[src/rtl/m1_pkg.sv]
// Shared constants, widths and state encoding for the M1 frame serializer.
package m1_pkg;

  localparam int WORD_BITS       = 12;
  localparam int WORDS_PER_FRAME = 128;
  localparam int GROUPS          = 32;

  localparam int PTR_W     = $clog2(WORDS_PER_FRAME);
  localparam int GRP_W     = $clog2(GROUPS);
  localparam int BIT_CNT_W = $clog2(WORD_BITS);

  typedef enum logic [1:0] {
    IDLE  = 2'd0,
    PRIME = 2'd1,
    SHIFT = 2'd2
  } state_t;

  function automatic logic [PTR_W-1:0] ptr_inc(input logic [PTR_W-1:0] p);
    return (p == PTR_W'(WORDS_PER_FRAME - 1)) ? '0 : p + PTR_W'(1);
  endfunction

  function automatic logic [GRP_W-1:0] grp_inc(input logic [GRP_W-1:0] g);
    return (g == GRP_W'(GROUPS - 1)) ? '0 : g + GRP_W'(1);
  endfunction

endpackage

[src/rtl/m1_bit_timer.sv]
// Serial bit-period divider: bit strobe, last-clock flag and half-bit flag.
// Half-bit flag is only live when M1_SER_MANCHESTER_EN is defined.
module m1_bit_timer #(
  parameter int CLK_PER_BIT = 4
) (
  input  logic clk,
  input  logic reset,
  input  logic enable,
  input  logic clear,
  output logic bit_strobe,
  output logic bit_last,
  output logic half
);

  localparam int DIV_W = $clog2(CLK_PER_BIT);
  localparam logic [DIV_W-1:0] DIV_MAX = DIV_W'(CLK_PER_BIT - 1);

  if (CLK_PER_BIT < 3) begin : g_bad_div
    $error("m1_bit_timer: CLK_PER_BIT must be at least 3");
  end

  logic [DIV_W-1:0] div_cnt;

  always_ff @(posedge clk or negedge reset) begin
    if (!reset) begin
      div_cnt <= '0;
    end else if (clear) begin
      div_cnt <= '0;
    end else if (enable) begin
      div_cnt <= (div_cnt == DIV_MAX) ? '0 : div_cnt + DIV_W'(1);
    end
  end

  assign bit_strobe = enable && (div_cnt == '0);
  assign bit_last   = enable && (div_cnt == DIV_MAX);

`ifdef M1_SER_MANCHESTER_EN
  if ((CLK_PER_BIT % 2) != 0) begin : g_bad_half
    $error("m1_bit_timer: CLK_PER_BIT must be even for Manchester coding");
  end

  localparam logic [DIV_W-1:0] HALF_CNT = DIV_W'(CLK_PER_BIT / 2);
  assign half = enable && (div_cnt >= HALF_CNT);
`else
  assign half = 1'b0;
`endif

endmodule

[src/rtl/m1_frame_serializer.sv]
// Pulls 12-bit words from the M1 filler and shifts them out MSB-first.
// Define M1_SER_MANCHESTER_EN for Manchester line coding instead of NRZ.
module m1_frame_serializer
  import m1_pkg::*;
#(
  parameter int CLK_PER_BIT = 4
) (
  input  logic                 clk,
  input  logic                 reset,
  input  logic                 run,
  input  logic [WORD_BITS-1:0] dataWord,
  output logic                 bufGetWord,
  output logic [PTR_W-1:0]     bufRdPointer,
  output logic [GRP_W-1:0]     cntGrp,
  output logic                 serOut,
  output logic                 bitStrobe,
  output logic                 wordStart,
  output logic                 frameStart,
  output logic                 busy
);

  localparam logic [BIT_CNT_W-1:0] LAST_BIT = BIT_CNT_W'(WORD_BITS - 1);
  localparam logic [PTR_W-1:0]     LAST_PTR = PTR_W'(WORDS_PER_FRAME - 1);

  state_t                 state, state_next;
  logic [WORD_BITS-1:0]   sh_reg;
  logic [BIT_CNT_W-1:0]   bit_cnt;
  logic                   prefetched;
  logic                   prime_cnt;
  logic                   in_shift;
  logic                   last_bit;
  logic                   get_word;
  logic                   load_word;
  logic                   bit_strobe;
  logic                   bit_last;
  logic                   half;

  assign in_shift = (state == SHIFT);
  assign last_bit = (bit_cnt == LAST_BIT);

  m1_bit_timer #(
    .CLK_PER_BIT (CLK_PER_BIT)
  ) u_bit_timer (
    .clk        (clk),
    .reset      (reset),
    .enable     (in_shift),
    .clear      (!in_shift),
    .bit_strobe (bit_strobe),
    .bit_last   (bit_last),
    .half       (half)
  );

  always_ff @(posedge clk or negedge reset) begin
    if (!reset) begin
      state <= IDLE;
    end else begin
      state <= state_next;
    end
  end

  // The prefetch strobe (first clk of the last bit) and the word-boundary
  // load (last clk of the last bit) never coincide since CLK_PER_BIT >= 3.
  always_comb begin
    state_next = state;
    get_word   = 1'b0;
    load_word  = 1'b0;
    case (state)
      IDLE: begin
        if (run) begin
          get_word   = 1'b1;
          state_next = PRIME;
        end
      end
      PRIME: begin
        if (prime_cnt) begin
          load_word  = 1'b1;
          state_next = SHIFT;
        end
      end
      SHIFT: begin
        if (bit_strobe && last_bit && run) begin
          get_word = 1'b1;
        end
        if (bit_last && last_bit) begin
          if (prefetched) begin
            load_word = 1'b1;
          end else begin
            state_next = IDLE;
          end
        end
      end
      default: state_next = IDLE;
    endcase
  end

  always_comb begin
    bufGetWord = get_word && reset;
    wordStart  = load_word;
    frameStart = load_word && (bufRdPointer == '0);
    bitStrobe  = bit_strobe;
    busy       = (state != IDLE);
    serOut     = in_shift && (sh_reg[WORD_BITS-1] ^ half);
  end

  always_ff @(posedge clk or negedge reset) begin
    if (!reset) begin
      prime_cnt <= 1'b0;
    end else if (state == PRIME) begin
      prime_cnt <= !prime_cnt;
    end else begin
      prime_cnt <= 1'b0;
    end
  end

  always_ff @(posedge clk or negedge reset) begin
    if (!reset) begin
      prefetched <= 1'b0;
    end else if (!in_shift || load_word) begin
      prefetched <= 1'b0;
    end else if (get_word) begin
      prefetched <= 1'b1;
    end
  end

  always_ff @(posedge clk or negedge reset) begin
    if (!reset) begin
      sh_reg <= '0;
    end else if (load_word) begin
      sh_reg <= dataWord;
    end else if (in_shift && bit_last) begin
      sh_reg <= {sh_reg[WORD_BITS-2:0], 1'b0};
    end
  end

  always_ff @(posedge clk or negedge reset) begin
    if (!reset) begin
      bit_cnt <= '0;
    end else if (!in_shift || load_word) begin
      bit_cnt <= '0;
    end else if (bit_last) begin
      bit_cnt <= bit_cnt + BIT_CNT_W'(1);
    end
  end

  // Address and group only move on a load clk, so a request strobe always
  // sees a stable pointer; a new frame's first request sees the new group.
  always_ff @(posedge clk or negedge reset) begin
    if (!reset) begin
      bufRdPointer <= '0;
      cntGrp       <= '0;
    end else if (load_word) begin
      bufRdPointer <= ptr_inc(bufRdPointer);
      if (bufRdPointer == LAST_PTR) begin
        cntGrp <= grp_inc(cntGrp);
      end
    end
  end

endmodule

[config.mk]
export PLATFORM = asap7
export DESIGN_NAME = m1_frame_serializer
export DESIGN_NICKNAME = d
export VERILOG_FILES = /design/src/rtl/m1_pkg.sv /design/src/rtl/m1_bit_timer.sv /design/src/rtl/m1_frame_serializer.sv
export SDC_FILE = /design/constraint.sdc
export NUM_CORES = 1
export LEC_CHECK = 0
export BUFFER_PORTS_ARGS = -buffer_cell BUFx4_ASAP7_75t_R
export CAP_MARGIN = 10
export CORE_UTILIZATION = 49
export CORNER = TC
export CTS_BUF_LIST = BUFx16f_ASAP7_75t_R
export DETAILED_ROUTE_END_ITERATION = 12
export PLACE_DENSITY = 0.71
export SETUP_SLACK_MARGIN = 2.0
export SKIP_CTS_REPAIR_TIMING = 1
export SLEW_MARGIN = 15
export SYNTH_ARGS = -nofsm -noshare
export SYNTH_HDL_FRONTEND = slang
export SYNTH_SLANG_ARGS = --single-unit
[constraint.sdc]
# times in ps, capacitances in fF
create_clock -name clk -period 705 [get_ports clk]
set_clock_uncertainty 5 [all_clocks]
set_input_delay 35.25 -clock clk [delete_from_list [all_inputs] [get_ports clk]]
set_output_delay 35.25 -clock clk [all_outputs]
set_load 2 [all_outputs]
==> flow_summary.ini <==
[sta]
setup_viol = 0
fin_ws_ps = 253
tns_ps = 0
relSlewSlack_pct = 70.2
rsz0062_at_grt = no
period_minus_slack_ps = 452
min_period_over_period_pct = 64.1
tightest_slew_ps = 95.2
slew_violations = 0
fmax_mhz = 2210
hold_violations = 0

[logic_synthesis]
synthTopCellsByArea = DFFASRHQNx1, AO222x2, INVx1, XNOR2x2, XNOR2x1
yosysTopAreaCellShare_pct = 53.7
synthTopCellsByCount = DFFASRHQNx1, INVx1, AO222x2, AND2x2
synth_area_sq_um = 24.0
synth_warnings = 1
async_flop_share_pct = 100
syn_avg_cell_area_sq_um = 0.160
yosysTopAreaCell = DFFASRHQNx1
synth_cell_types = 28
yosys_register_bits = 34
yosysMostFrequentCell = DFFASRHQNx1
netlist_instances = 150
synth_top_flop_cell = DFFASRHQNx1
yosysSeqAreaShare_pct = 53.7

[floorplan]
die_x_um = 9.00
die_height_um = 9.00
core_area_sq_um = 47.0
initial_core_util_pct = 51.0
rows = 25
fp.dieArea_sq_um = 81.0
ios = 33

[grt]
grt_max_degree = 36
overflow = 0
grt_pass1_wl_um = 730
grt_pass1_vias = 1613
grtUsageTotal_pct = 7.27

[drt]
wl_m4_um = 46
first_iter_violations = 73
routed_wl_um = 448
num_vias = 1668
first_pass_iters = 4
antenna_left = 0
wl_per_cell_um = 1.68
drc = 0
route.m3.wl_um = 228
via_per_inst = 6.27
m2_length_um = 155

[placed_design]
pre_cts_ws_ps = 301
place.detailed.hpwl_um = 321
globalplace.congestion = 0.525
numPortBuffers = 32

[clock_network]
cts_num_sinks = 34
cts_tree = built
clockBufferDepth = 2
ctsHtreeMaxLevel = 2
clkSlewWorstSetupHoldPaths_ps = 11
clock_latency_ps = 39
cts_buffers = 5
cts-root-buf = BUFx16f

[final_layout]
final_util_pct = 66.7
n_antenna_cell = 0
largest_reg_flops = 12
drive_gt1_share_pct = 32.9
nets = 231
area_growth_syn_to_layout_pct = 30.7

[run]
maxCapViolations = 0

[power]
p_leak_uw = 0.0232
peakVddDrop_v = 0.00238
powerDensity_mw_per_mm2 = 7460

[critical_path]
slowest_stage = DFFASRHQNx1
crit_required_ps = 665
critical_path_class = flop to primary output
critical_path_arrival_ps = 412
max_stage_delay_ps = 93
crit_path_start_kind = flop
worstReg2RegEnd = sh_reg[0]
cp_cell_sequence = INVx2 -> OR4x2 -> OA33x2 -> INVx1 -> AND5x1 -> BUFx4
r2r_cells = 5
worstSetupEndpoint = frameStart
critPathMaxFanout = 14
ff2ff_setup_slack_ps = 344
end_kind = primary output
startpoint = state[0]
rr_startpoint = state[0]

[outcome]
outcome = complete, no violations

[min_path]
hold_class = input port to asynchronous set/reset pin
## logic make-up (layout without fill, tap and decap cells)
| family | count (synthesis) | in the layout | synth area share, % |
|---|---|---|---|
| compound gates | 23 | 23 | 13.5 |
| xor+xnor | 12 | 12 | 8.32 |
| buf+inv | 39 | 72 | 8.26 |
| flops | 34 | 34 | 53.7 |
| other cells | 1 | 34 | 0.182 |
| simple gates | 41 | 41 | 16.0 |
## placed cells by master (no fill, tap or decap), types with 2 or more instances in the layout
cell type | netlist | final
AOI21x1 | 2 | 2
AO21x1 | 4 | 4
BUFx4 | 0 | 32
AND4x1 | 4 | 4
AO222x2 | 11 | 11
OAI21x1 | 3 | 3
OR3x1 | 8 | 8
AND2x2 | 9 | 9
DFFASRHQNx1 | 34 | 34
INVx2 | 1 | 3
BUFx16f | 0 | 5
TIEHIx1 | 1 | 34
XNOR2x1 | 5 | 5
OR4x1 | 8 | 8
INVx1 | 32 | 32
XNOR2x2 | 6 | 6
AND3x1 | 6 | 6
## critical path: cells and delay by family (launching register included)
| kind | cells | cell delay, ps |
|---|---|---|
| buffers and inverters | 3 | 103 |
| AND/OR/NAND/NOR | 2 | 109 |
| AO/OA/AOI/OAI | 1 | 63 |
| flip-flops | 1 | 93 |
## stage by stage
step	hold WS [ps]	cell area, sq um	total power, uW	std cells
2_1_floorplan	9.09	25.4	142	183
3_5_place_dp	49.8	29.6	161	259
5_1_grt	6.00	31.4	240	266
6_report	4.90	31.4	234	266
3_3_place_gp	49.9	29.6	159	259
4_1_cts	8.19	31.4	234	266
## how the worst min path moves through the flow
stage | startpoint | to | slack [ps]
2_1_floorplan | reset | bit_cnt[0] | 9
3_3_place_gp | reset | sh_reg[6] | 50
3_5_place_dp | reset | sh_reg[7] | 50
4_1_cts | reset | cntGrp[1] | 8
5_1_grt | reset | sh_reg[7] | 6
6_report | reset | sh_reg[6] | 5
## routing by layer
metal	GRT usage [%]	part of all wire (%)	vias up
M1	-	-	606
M2	15.4	35	925
M3	14.2	51	115
M4	3.36	10	22
M5	2.80	4.0	0
M6	0	0	0
M7	0	0	-
## power breakdown
part | switching, uW | internal (uW)
registers | 14.3 | 68.9
clock network | 23.3 | 49.6
logic | 36.0 | 41.9
## layout make-up
cell class              count  area, sq um
fillers                   248         15.7
well taps                  50         1.46
tie cells                  34         1.49
inverters                  33         1.46
clock buffers               5         1.60
multi-input cells          76         9.08
clock inverters             2        0.117
repair buffers             32         3.27
flip-flops and latches     34         12.9
Power figures use the tool's default switching activity.
